--- src/rtl/pipe_ctrl.sv ---
// pipe_ctrl: IF/ID/EX pipeline sequencer merging redirect and stall requests.
// Define PIPE_CTRL_IRQ_EN to let an interrupt request act as a redirect source.
module pipe_ctrl #(
  parameter int ADDR_WIDTH   = 32,
  parameter int FLUSH_CYCLES = 2,
  parameter int CNT_WIDTH    = 16
) (
  input  logic                  clk,
  input  logic                  rst_n,
  input  logic                  jump_req_i,
  input  logic [ADDR_WIDTH-1:0] jump_addr_i,
  input  logic                  hold_req_i,
  input  logic                  load_use_i,
  input  logic                  irq_req_i,
  input  logic [ADDR_WIDTH-1:0] irq_vec_i,
  output logic                  irq_ack_o,
  output logic                  jump_o,
  output logic [ADDR_WIDTH-1:0] jump_addr_o,
  output logic                  pipeline_flush_o,
  output logic                  pc_stall_o,
  output logic [CNT_WIDTH-1:0]  stall_cnt_o
);

  localparam logic [1:0] ST_RUN   = 2'd0;
  localparam logic [1:0] ST_FLUSH = 2'd1;
  localparam logic [1:0] ST_HOLD  = 2'd2;
  localparam logic [3:0] FLUSH_INIT = 4'(FLUSH_CYCLES - 1);

  logic [1:0]            state, state_nxt;
  logic [3:0]            fcnt, fcnt_nxt;
  logic                  irq_accept;
  logic                  redirect;
  logic                  flush_nxt;
  logic [ADDR_WIDTH-1:0] target;

`ifdef PIPE_CTRL_IRQ_EN
  // An interrupt only gets in on a completely quiet RUN cycle.
  assign irq_accept = (state == ST_RUN) & irq_req_i & ~jump_req_i & ~hold_req_i & ~load_use_i;
  assign target     = jump_req_i ? jump_addr_i : irq_vec_i;

  always_ff @(posedge clk or negedge rst_n) begin
    if (!rst_n) irq_ack_o <= 1'b0;
    else        irq_ack_o <= irq_accept;
  end
`else
  logic unused_irq;
  assign unused_irq = ^{irq_req_i, irq_vec_i};
  assign irq_accept = 1'b0;
  assign target     = jump_addr_i;
  assign irq_ack_o  = 1'b0;
`endif

  assign redirect = jump_req_i | irq_accept;

  always_comb begin
    state_nxt = state;
    fcnt_nxt  = fcnt;
    if (redirect) begin
      state_nxt = ST_FLUSH;
      fcnt_nxt  = FLUSH_INIT;
    end else begin
      case (state)
        ST_FLUSH: begin
          if (fcnt != 4'd0) fcnt_nxt  = fcnt - 4'd1;
          else              state_nxt = hold_req_i ? ST_HOLD : ST_RUN;
        end
        ST_RUN:  if (hold_req_i)  state_nxt = ST_HOLD;
        ST_HOLD: if (!hold_req_i) state_nxt = ST_RUN;
        default: state_nxt = ST_RUN;
      endcase
    end
    flush_nxt = redirect | ((state == ST_FLUSH) && (fcnt != 4'd0));
  end

  always_ff @(posedge clk or negedge rst_n) begin
    if (!rst_n) begin
      state            <= ST_RUN;
      fcnt             <= 4'd0;
      jump_o           <= 1'b0;
      jump_addr_o      <= '0;
      pipeline_flush_o <= 1'b0;
    end else begin
      state            <= state_nxt;
      fcnt             <= fcnt_nxt;
      jump_o           <= redirect;
      pipeline_flush_o <= flush_nxt;
      if (redirect) jump_addr_o <= target;
    end
  end

  // A same-cycle jump wins over any stall; the flush window never stalls.
  assign pc_stall_o = rst_n & ~jump_req_i &
                      (((state == ST_HOLD) & hold_req_i) |
                       ((state == ST_RUN) & (hold_req_i | load_use_i)));

  always_ff @(posedge clk or negedge rst_n) begin
    if (!rst_n)
      stall_cnt_o <= '0;
    else if (pc_stall_o && (stall_cnt_o != {CNT_WIDTH{1'b1}}))
      stall_cnt_o <= stall_cnt_o + CNT_WIDTH'(1);
  end

endmodule
--- config.mk ---
export PLATFORM = ihp-sg13g2
export DESIGN_NAME = pipe_ctrl
export DESIGN_NICKNAME = d
export VERILOG_FILES = /design/src/rtl/pipe_ctrl.sv
export SDC_FILE = /design/constraint.sdc
export NUM_CORES = 1
export LEC_CHECK = 0
export ABC_AREA = 1
export BUFFER_PORTS_ARGS = -buffer_cell sg13g2_buf_2
export CORE_MARGIN = 25
export CORE_UTILIZATION = 45
export DETAILED_ROUTE_END_ITERATION = 12
export GPL_TIMING_DRIVEN = 0
export PLACE_DENSITY = 0.73
export SYNTH_ARGS = -nofsm -noshare
export SYNTH_HDL_FRONTEND = slang
export SYNTH_SLANG_ARGS = --single-unit
--- constraint.sdc ---
create_clock -name clk -period 2.2 [get_ports clk]
set_input_delay 0.11 -clock clk [delete_from_list [all_inputs] [get_ports clk]]
set_output_delay 0.11 -clock clk [all_outputs]
set_load 0.01 [all_outputs]
Yosys cells after proc, flatten, opt, wreduce, memory -nomap -nowiden
Cells that the tools add are included.
Widths: inputs -> output; s select.
{"block": "totals", "ff_bits": 56, "wordCells": 39}
{"block": "op_classes", "n_bitwise": 8, "n_addsub": 2, "eq_ne": 6, "n_reduce_logical": 8, "mux": 9}
{"op": "$add 16x1->16 const B", "count": 1}
{"op": "$ne 16x16->1 const B", "count": 1}
{"op": "$mux 4", "count": 3}
{"op": "$mux 2", "count": 5}
{"op": "$ne 3x3->1 const B", "count": 3}
{"op": "$pmux 2 s3", "count": 1}
{"op": "$and 1x1->1", "count": 4}
{"op": "$reduce_bool 2->1", "count": 2}
{"op": "$reduce_bool 4->1", "count": 1}
{"op": "$sub 4x1->4 const B", "count": 1}
{"op": "$or 1x1->1", "count": 3}
{"op": "$reduce_and 3->1", "count": 1}
{"op": "$eq 2x1->1 const B", "count": 1}
{"op": "$eq 2x2->1 const B", "count": 1}
{"op": "$logic_and 1x1->1", "count": 2}
{"op": "$logic_not 2->1", "count": 1}
{"op": "$reduce_and 2->1", "count": 1}
{"op": "$not 1->1", "count": 1}

Longest topological paths before layout
Gate-level depths: netlist of run 1.
{"block": "depth", "word_depth": 5, "ltp_mapped": 12, "ltp_nobuf": 10}

Least setup slack after synthesis of run 1
OpenSTA, ideal clock, no wires.
{"block": "synth_timing", "path_type": "reg2reg", "from": "register stall_cnt_o[0]", "to": "register stall_cnt_o[9]", "setup_slack_ns": 0.553, "arrival_time_ns": 1.528, "path_stages_with_launch": 13, "required_time_ns": 2.081, "path_cell_list": "dfrbpq_1 nand2_2 nor3_2 nand4_1 nor3_2 nand3_1 nor3_2 nand3_1 buf_4 nand2_2 buf_8 nand2_1 nand2_1"}
{"block": "synth_between", "elab_chain_len": 2}
{"element": "start, declared", "line_no": "21", "text": "output logic [CNT_WIDTH-1:0] stall_cnt_o"}
{"element": "start signal, assigned", "line_no": "100", "text": "stall_cnt_o <= stall_cnt_o + CNT_WIDTH'(1);"}
{"element": "branches (longest 2 deep; another with $add 16x1->16)"}
Parallel ways; which one is timed is not known.
A chain may end at the register's enable or synchronous reset.

Worst setup path after layout of run 1
{"block": "layout_timing", "from": "register stall_cnt_o[0]", "to": "register stall_cnt_o[4]"}
Same word-level chain as after synthesis.

==> metrics, run 1 <==
max layer used=Metal4; WL Metal2=5420 um; CTS tree=done; Final HPWL DP=7550 um; most frequent cells in the layout=buf_2 (87), dfrbpq_1 (56), mux2_1 (32); maximum fanout along the worst path=8; Worst setup SP type=flop; Worst-Margin Slew=0.248 ns; Inst Count DP=319; Fin. Hold Viols=0; DRT Wirelength=9320 um; DR vias=1748; setup TNS=0 ns; post-cts resize count=0; Synth cell types=25; commonest non-fill, non-tap cell in the layout=buf_2; Post-Syn Area=4450 um^2; initial antenna violation count=0; Leak=271 nW; maximum buffer depth of the clock tree=2; share of post-route cells with drive strength above 1=31.9%; Net Count, Synth=285; Syn Area/Cell=20.7 um^2; Max-cap violations=0; Skew-Pair Late Insertion Delay=0.23 ns; highest clock rate=0.493 GHz; FF+latch count, synth=56; Total Routing Usage GR=5.67%; placer congestion estimate=0.542; Hold WS=0.0596 ns; Final Setup Violations=0; Setup CP Type=reg2reg; io pins=122; port buffer count=87; Worst EP arrival=2.14 ns; Final #Nets=407; clock edge transition at the registers on the reported setup and hold paths=0.05 ns; DRT Pass-1 Iters=4; CTS buffer count=9; Root Driver=buf_4; reg2reg setup slack=0.17 ns; DR iter-0 viols=64; Hold Crit Class=in2reg; DRT antenna net count=0; Tapcells=0; number of global-route vias before repair=1871; pins over their slew limit=0; core region area=9340 um^2; first-pass GRT wire length=13500 um; yosys warns=1; die area=22300 um^2; final worst-path cycle share=92.2%; Rows=25; PwrDens=389 nW/um^2; Die X=149 um; max-fanout violation count=0; Post-route DRC=0; status=finished clean; Tmin final=2.03 ns; Primary FF master, synth=dfrbpq_1; Wirelength per Cell=27.8 um; VDD IR max=3670 uV; largest net degree at the start of global routing=9; Area Overhead vs Synth=25.0%; Max-Slew Margin vs Limit=90.1%; total grt overflow=0; Post-Layout Cell Count=335; Setup crit end kind=flop; Metal4 routed WL=47 um; Starting Density=47.6%; n_diodes=0; Vias/cell=5.22; Worst EP required=2.31 ns; post-synthesis sequential area ratio=61.7%; H-Tree Depth=3; die height=149 um; DR WL Metal3=3840 um; clk_skew=0.00343 ns; CTS sink count=56; synthesized instance count=215
## worst paths after layout
path / start / cells past startpoint / end
max: stall_cnt_o[0] / 14 / stall_cnt_o[4]
min: hold_req_i / 3 / state[1]
max reg2reg: stall_cnt_o[0] / 14 / stall_cnt_o[4]
min reg2reg: fcnt[3] / 2 / fcnt[3]
max in group asynchronous: rst_n / 4 / jump_addr_o[2]
min in group asynchronous: rst_n / 2 / jump_addr_o[18]
## worst max-delay path: stages, from the launching register on
cell      delay (ns)
dfrbpq_1        0.25
nand2_2         0.11
nor3_2          0.14
nand4_1         0.23
nor3_2          0.18
nand3_1         0.12
buf_4           0.10
nor3_2          0.12
nand3_1         0.10
buf_4           0.11
nand2_2         0.06
buf_8           0.09
buf_1           0.17
nand2_1         0.08
nand2_1         0.04
## what timing repair did
| action | CTS | global route |
|---|---|---|
| setup buffers | 0 | 6 |
| hold buffers | 1 | 0 |
| setup endpoints to repair | 0 | 8 |
| hold endpoints to repair | 1 | 0 |
## logic make-up (layout without fill, tap and decap cells)
logic type,count (synthesis),in the layout,synth area share [%]
other cells,1,1,0.163
buf+inv,28,148,4.49
flops,56,56,61.7
mux,32,32,13.1
simple gates,76,76,15.0
xor+xnor,8,8,2.61
compound gates,14,14,2.98
## metrics by stage
stage | utilization (%) | power [mW] | worst slack (ns) | area (um^2)
after CTS | 58.9 | 2.18 | 0.0623 | 5500
after global routing | 59.5 | 2.26 | -0.0126 | 5560
after floorplan | - | 1.68 | 0.553 | 4450
after global placement | 56.0 | 1.81 | 0.343 | 5230
final | 59.5 | 2.16 | 0.171 | 5560
after detailed placement | 57.3 | 1.83 | 0.0839 | 5360
## per-layer routing
layer | track usage [%] | vias up
Metal1 | - | 997
Metal2 | 14.8 | 743
Metal3 | 8.60 | 8
Metal4 | 0 | 0
Metal5 | 0 | -
## where the power goes
group | internal (mW) | switching [mW] | total, mW
Combinational | 0.141 | 0.138 | 0.279
Sequential | 1.48 | 0.0484 | 1.53
Clock | 0.151 | 0.205 | 0.356
## state kept, by name, summed over array words and instances (netlist names)
| name | flops |
|---|---|
| jump_addr_o | 32 |
| pipeline_flush_o | 1 |
| fcnt | 4 |
| state | 2 |
| jump_o | 1 |
| stall_cnt_o | 16 |
## area by class of cell
class,count,area (um^2)
multi-input cells,130,1500
tie cells,1,7.26
inverters,19,103
fillers,479,3790
plain buffers,9,96.2
clock buffers,9,131
flip-flops and latches,56,2740
repair buffers,111,980
## cell usage after synthesis, types with 2 or more instances
cell type | count | area share [%]
dfrbpq_1 | 56 | 62
mux2_1 | 32 | 13
nand2_1 | 30 | 4.9
inv_1 | 19 | 2.3
nand3_1 | 19 | 3.9
o21ai_1 | 8 | 1.6
nor2b_1 | 7 | 1.4
buf_1 | 6 | 0.98
nor3_1 | 5 | 1.0
a21oi_1 | 4 | 0.82
xnor2_1 | 4 | 1.3
xor2_1 | 4 | 1.3
nand2_2 | 3 | 0.73
nor2_1 | 3 | 0.49
nor3_2 | 3 | 1.1
buf_4 | 2 | 0.65
nand4_1 | 2 | 0.49
Power figures use the tool's default switching activity.
==> inputs of run 2 (changes only) <==
--- a/config.mk
+++ b/config.mk
@@ -8,10 +8,10 @@
 export ABC_AREA = 1
 export BUFFER_PORTS_ARGS = -buffer_cell sg13g2_buf_2
 export CORE_MARGIN = 25
-export CORE_UTILIZATION = 45
+export CORE_UTILIZATION = 40
 export DETAILED_ROUTE_END_ITERATION = 12
 export GPL_TIMING_DRIVEN = 0
-export PLACE_DENSITY = 0.73
+export PLACE_DENSITY = 0.66
 export SYNTH_ARGS = -nofsm -noshare
 export SYNTH_HDL_FRONTEND = slang
 export SYNTH_SLANG_ARGS = --single-unit
==> run 2 against run 1 <==
  * Design area unchanged
  * Sequential share of layout area unchanged
  * Total power is essentially flat
  * Sequential power barely moved
  * Maximum frequency grew 0.44%
  * First-iteration DRC count shrank 11%
  * Worst hold slack improved by 0.0049 ns
  * Non-clock buffer count grew 1
  * Critical path depth down 1
  * Global-route usage decreased by 0.39 points
  * Clock power barely moved
  * Utilization is 7.4 points lower
  * Critical path type unchanged
==> metrics, run 2 (synthesis results as in run 1) <==
status=finished clean (unchanged); post-route cell area=5560 um^2 (unchanged); RSZ-0062 raised after global routing=false; Post-route DRC=0 (unchanged); Post-Layout Cell Count=336 (was 335); placed instance area=5370 um^2 (was 5360 um^2); max-fanout violation count=0 (unchanged); most frequent cells in the layout=buf_2 (87), dfrbpq_1 (56), mux2_1 (32) (unchanged); Hold WS=0.0644 ns (was 0.0596 ns); CTS tree=done (unchanged); Setup crit end kind=flop (unchanged); placer congestion estimate=0.538 (was 0.542); crit-path cells=nand2_2, nor3_2, nand4_1, nor3_2, nand3_1, nor3_2, nand3_1, buf_4, nand2_2, buf_8, buf_1, nand2_1, nand2_1 (was nand2_2, nor3_2, nand4_1, nor3_2, nand3_1, buf_4, nor3_2, nand3_1, buf_4, nand2_2, buf_8, buf_1, nand2_1, nand2_1); DR vias=1843 (was 1748); CTS sink count=56 (unchanged); Final Setup Violations=0 (unchanged); first-pass GRT wire length=13900 um (was 13500 um); largest registers=jump_addr_o: 32 flops, stall_cnt_o: 16 flops, fcnt: 4 flops (unchanged); Max-cap violations=0 (unchanged); highest clock rate=0.495 GHz (was 0.493 GHz); DR iter-0 viols=57 (was 64); Sequential Area=2740 um^2 (unchanged); Final HPWL DP=7460 um (was 7550 um); maximum fanout along the worst path=8 (unchanged); Worst EP arrival=2.14 ns (about the same); commonest non-fill, non-tap cell in the layout=buf_2 (unchanged); DRT antenna net count=0 (unchanged); setup TNS=0 ns (unchanged); clock share of power=16.6% (was 16.5%); Fin. Hold Viols=0 (unchanged); Inst Count DP=320 (was 319); die height=155 um (was 149 um); Rows=27 (was 25); Crit-path slowest cell=dfrbpq_1 (unchanged); Starting Density=41.6% (was 47.6%); post-cts resize count=0 (unchanged); core region area=10700 um^2 (was 9340 um^2); Largest register FFs=32 (unchanged); Setup CP Type=reg2reg (unchanged); switching component of the power=391 uW (about the same); Reg power frac=70.6% (about the same); Critical Path Max Stage Delay=0.24 ns (was 0.25 ns); DRT Wirelength=9240 um (was 9320 um); n_diodes=0 (unchanged); initial antenna violation count=0 (unchanged); PwrDens=389 nW/um^2 (about the same); die area=24200 um^2 (was 22300 um^2); total power=2.16 mW (about the same); pins over their slew limit=0 (unchanged); Fillers=602 (was 479); VDD IR max=3050 uV (was 3670 uV); share of post-route cells with drive strength above 1=31.5% (was 31.9%); Metal3 GRT Util=9.21% (was 8.60%); total grt overflow=0 (unchanged); Max-Slew Margin vs Limit=90.0% (was 90.1%); final worst-path cycle share=91.8% (was 92.2%); Final #Nets=408 (was 407); Total Routing Usage GR=5.28% (was 5.67%); Worst-Margin Slew=0.251 ns (was 0.248 ns); Combinational Power Share=12.9% (about the same); Int Pwr=1.77 mW (about the same); port buffer count=87 (unchanged); Metal4 usage=0% (unchanged); busiest grt layer=Metal2 (unchanged); clk_skew=0.00549 ns (was 0.00343 ns); Wirelength per Cell=27.5 um (was 27.8 um); Worst setup SP type=flop (unchanged); Tapcells=0 (unchanged); DRT Pass-1 Iters=4 (unchanged); Skew-Pair Late Insertion Delay=0.23 ns (about the same); io pins=122 (unchanged); Vias/cell=5.49 (was 5.22); Area Overhead vs Synth=25.0% (unchanged); clock edge transition at the registers on the reported setup and hold paths=0.05 ns (about the same); Hold Crit Class=in2reg (unchanged); Die X=155 um (was 149 um); largest net degree at the start of global routing=9 (unchanged); number of global-route vias before repair=2051 (was 1871); Leak=351 nW (was 271 nW); Most flops, register=jump_addr_o (unchanged); Tmin final=2.02 ns (was 2.03 ns); H-Tree Depth=3 (unchanged); maximum buffer depth of the clock tree=2 (unchanged); Multi-input gate area=1500 um^2 (unchanged); CP dominant cell by count=nor3_2 (unchanged); Worst EP required=2.32 ns (was 2.31 ns); Switching Share=18.1% (about the same); Root Driver=buf_4 (unchanged); CTS buffer count=9 (unchanged); Metal2 Use GR=12.2% (was 14.8%)
-- run 2: cell count changes in the layout (fill, tap and decap cells not counted) --
cell | previous run | this run
buf_1 | 28 | 30
buf_4 | 12 | 11
-- run 2: area by class of cell --
cell class / count / share of cell area, %
inverter: 19 / 1.86
buffer: 9 / 1.73
timing repair buffer: 112 / 17.6
clock buffer: 9 / 2.35
tie: 1 / 0.131
multi-input combinational: 130 / 26.9
sequential: 56 / 49.4
-- run 2: what timing repair did --
| item | CTS | global route |
|---|---|---|
| setup buffers | 0 | 6 |
| endpoints found under the setup margin | 0 | 8 |
| hold endpoints to repair | 1 | 0 |
| hold buffers | 1 | 0 |
-- run 2: power by group through the flow --
stage               sequential, mW  combinational (mW)  clock [mW]
finish                        1.53               0.279       0.358
global route                  1.54               0.312       0.410
CTS                           1.53               0.286       0.373
detailed placement            1.55               0.285           0
global placement              1.54               0.271           0
floorplan                     1.56               0.124           0
-- run 2: final timing paths --
path | startpoint | endpoint | slack (ns) | cells past startpoint
max reg2reg | stall_cnt_o[0] | stall_cnt_o[2] | 0.18 | 13
min in group asynchronous | rst_n | jump_addr_o[22] | 0.18 | 2
max | stall_cnt_o[0] | stall_cnt_o[2] | 0.18 | 13
min reg2reg | fcnt[3] | fcnt[3] | 0.29 | 2
max in group asynchronous | rst_n | jump_addr_o[11] | 1.49 | 4
min | hold_req_i | state[1] | 0.06 | 3
-- run 2: stage by stage --
stage | util (%) | worst slack, ns
floorplan | - | 0.553
global placement | 49.0 | 0.342
detailed placement | 50.2 | 0.0928
global route | 52.0 | 0.00298
finish | 52.0 | 0.180
CTS | 51.6 | 0.0801
-- run 2: layer usage --
layer   up-vias  wire length, um
Metal1     1000                -
Metal4        0               64
Metal5        -                0
Metal2      833             4740
Metal3       10             4440
-- run 2: critical path, delay by kind of cell (launching register included) --
kind,cells,cell delay (ns)
AND/OR/NAND/NOR,10,1.29
buffers and inverters,3,0.38
flip-flops,1,0.24
==> inputs of run 3 (changes only) <==
--- a/config.mk
+++ b/config.mk
@@ -6,12 +6,13 @@
 export NUM_CORES = 1
 export LEC_CHECK = 0
 export ABC_AREA = 1
-export BUFFER_PORTS_ARGS = -buffer_cell sg13g2_buf_2
+export BUFFER_PORTS_ARGS = -buffer_cell sg13g2_buf_4
 export CORE_MARGIN = 25
 export CORE_UTILIZATION = 40
 export DETAILED_ROUTE_END_ITERATION = 12
 export GPL_TIMING_DRIVEN = 0
 export PLACE_DENSITY = 0.66
+export RECOVER_POWER = 50
 export SYNTH_ARGS = -nofsm -noshare
 export SYNTH_HDL_FRONTEND = slang
 export SYNTH_SLANG_ARGS = --single-unit
==> run 3 against run 2 <==
  * Clock skew increased by 0.00082 ns
  * Utilization is 2.6 points higher
  * Sequential share of layout area shrank 2.4 points
  * Largest power group unchanged
  * Critical path type unchanged
  * Critical path depth unchanged
  * Design area is 5.0% higher
  * Final cell count grew 0.30%
==> metrics, run 3 (synthesis results as in run 1) <==
Hold Crit Start=hold_req_i (unchanged); Largest register FFs=32 (unchanged); reg2reg setup slack=0.22 ns (was 0.18 ns); Fillers=590 (was 602); Die X=155 um (unchanged); VDD IR max=3190 uV (was 3050 uV); placed instance area=5830 um^2 (was 5370 um^2); Total Routing Usage GR=5.45% (was 5.28%); share of post-route cells with drive strength above 1=19.6% (was 31.5%); Final #Nets=409 (was 408); number of global-route vias before repair=2045 (was 2051); Vias/cell=5.41 (was 5.49); CTS tree=done (unchanged); Worst-Margin Slew=0.237 ns (was 0.251 ns); maximum buffer depth of the clock tree=2 (unchanged); Hold Crit Depth=3 (unchanged); WL Metal2=4800 um (was 4740 um); Rows=27 (unchanged); Max-cap violations=0 (unchanged); fin util=54.6% (was 52.0%); Reg2Reg Capture Point=stall_cnt_o[2] (unchanged); commonest non-fill, non-tap cell in the layout=buf_1 (was buf_2); total power=2.18 mW (was 2.16 mW); clock edge transition at the registers on the reported setup and hold paths=0.05 ns (about the same); Hold Path End=state[1] (unchanged); io pins=122 (unchanged); Hold Crit Class=in2reg (unchanged); pins over their slew limit=0 (unchanged); die height=155 um (unchanged); Root Driver=buf_4 (unchanged); port buffer count=87 (unchanged); Metal4 routed WL=27 um (was 64 um); Tapcells=0 (unchanged); maximum fanout along the worst path=8 (unchanged); Starting Density=41.6% (unchanged); H-Tree Depth=3 (unchanged); Leak=338 nW (was 351 nW); die area=24200 um^2 (unchanged); FF-to-FF Start=stall_cnt_o[0] (unchanged); Inst Count DP=319 (was 320); initial antenna violation count=0 (unchanged); Fin. Hold Viols=0 (unchanged); largest net degree at the start of global routing=9 (unchanged); largest registers=jump_addr_o: 32 flops, stall_cnt_o: 16 flops, fcnt: 4 flops (unchanged); final worst-path cycle share=90.0% (was 91.8%); DRT antenna net count=0 (unchanged); core region area=10700 um^2 (unchanged); Setup crit end kind=flop (unchanged); Final Setup Violations=0 (unchanged); DRT Wirelength=9420 um (was 9240 um); Area Overhead vs Synth=31.3% (was 25.0%); Wirelength per Cell=27.9 um (was 27.5 um); most frequent cells in the layout=buf_1 (58), buf_4 (57), dfrbpq_1 (56) (was buf_2 (87), dfrbpq_1 (56), mux2_1 (32)); Worst EP required=2.31 ns (was 2.32 ns); max-fanout violation count=0 (unchanged); DR WL Metal3=4590 um (was 4440 um); clk_skew=0.00631 ns (was 0.00549 ns); Most flops, register=jump_addr_o (unchanged); first-pass GRT wire length=14300 um (was 13900 um); cell count of the worst reg-to-reg path=13 (unchanged); post-route cell area=5840 um^2 (was 5560 um^2); DRT Pass-1 Iters=4 (unchanged); status=finished clean (unchanged); Worst setup SP type=flop (unchanged); total grt overflow=0 (unchanged); setup TNS=0 ns (unchanged); placer congestion estimate=0.547 (was 0.538); Post-route DRC=0 (unchanged); highest clock rate=0.505 GHz (was 0.495 GHz); Tmin final=1.98 ns (was 2.02 ns); DR vias=1823 (was 1843); PwrDens=373 nW/um^2 (was 389 nW/um^2); CTS sink count=56 (unchanged); Final HPWL DP=7620 um (was 7460 um); n_diodes=0 (unchanged); Setup CP Type=reg2reg (unchanged); DR iter-0 viols=101 (was 57); Post-Layout Cell Count=337 (was 336); Max-Slew Margin vs Limit=90.5% (was 90.0%); Skew-Pair Late Insertion Delay=0.23 ns (about the same); Worst EP arrival=2.09 ns (was 2.14 ns); CTS buffer count=9 (unchanged)
-- run 3: area by class of cell --
class / instances / area [um^2] / share of cell area (%)
Buffer: 9 / 96.2 / 1.65
Sequential cell: 56 / 2740 / 47.0
Clock buffer: 9 / 131 / 2.24
Tie cell: 1 / 7.26 / 0.124
Multi-Input combinational cell: 130 / 1500 / 25.6
Inverter: 19 / 103 / 1.77
Timing Repair Buffer: 113 / 1260 / 21.6
-- run 3: what timing repair did --
item / CTS / global route
endpoints found under the hold margin: 1 / 0
endpoints found under the setup margin: 0 / 9
setup buffers: 0 / 8
resized for setup: 0 / 1
hold buffers: 1 / 0
-- run 3: stage by stage --
stage          setup slack [ns]  hold slack [ns]
3_5_place_dp             0.0785            0.206
2_1_floorplan             0.553            0.142
6_report                  0.220           0.0566
3_3_place_gp              0.336            0.206
4_1_cts                  0.0601           0.0476
5_1_grt                 -0.0149           0.0339
-- run 3: critical path, cell delays in order, from the launching register on --
cell and delay [ns]:
dfrbpq_1 0.25, nand2_2 0.11, nor3_2 0.14, nand4_1 0.25
nor3_2 0.20, nand3_1 0.19, nor3_2 0.15, nand3_1 0.10
buf_4 0.11, nand2_2 0.06, buf_8 0.09, buf_2 0.12
nand2_1 0.07, nand2_1 0.04
-- run 3: per-layer routing --
metal   share of wire (%)  vias to the layer above  track usage (%)
Metal1                  -                     1002                -
Metal2                 51                      813             12.6
Metal3                 49                        8             9.51
Metal4               0.29                        0                0
Metal5                  0                        -                0
-- run 3: report_power, final --
group / internal (mW) / switching, mW / total, mW
registers: 1.48 / 0.0454 / 1.53
logic: 0.157 / 0.137 / 0.294
clock network: 0.151 / 0.207 / 0.359
-- run 3: worst max path at each step --
stage                               from              to  slack (ns)  depth (start not counted)
after global placement    stall_cnt_o[0]  stall_cnt_o[5]        0.34                         12
after global routing      stall_cnt_o[0]  stall_cnt_o[2]       -0.01                         13
after detailed placement  stall_cnt_o[0]  stall_cnt_o[2]        0.08                         13
final                     stall_cnt_o[0]  stall_cnt_o[2]        0.22                         13
after floorplan           stall_cnt_o[0]  stall_cnt_o[9]        0.55                         12
after CTS                 stall_cnt_o[0]  stall_cnt_o[2]        0.06                         13
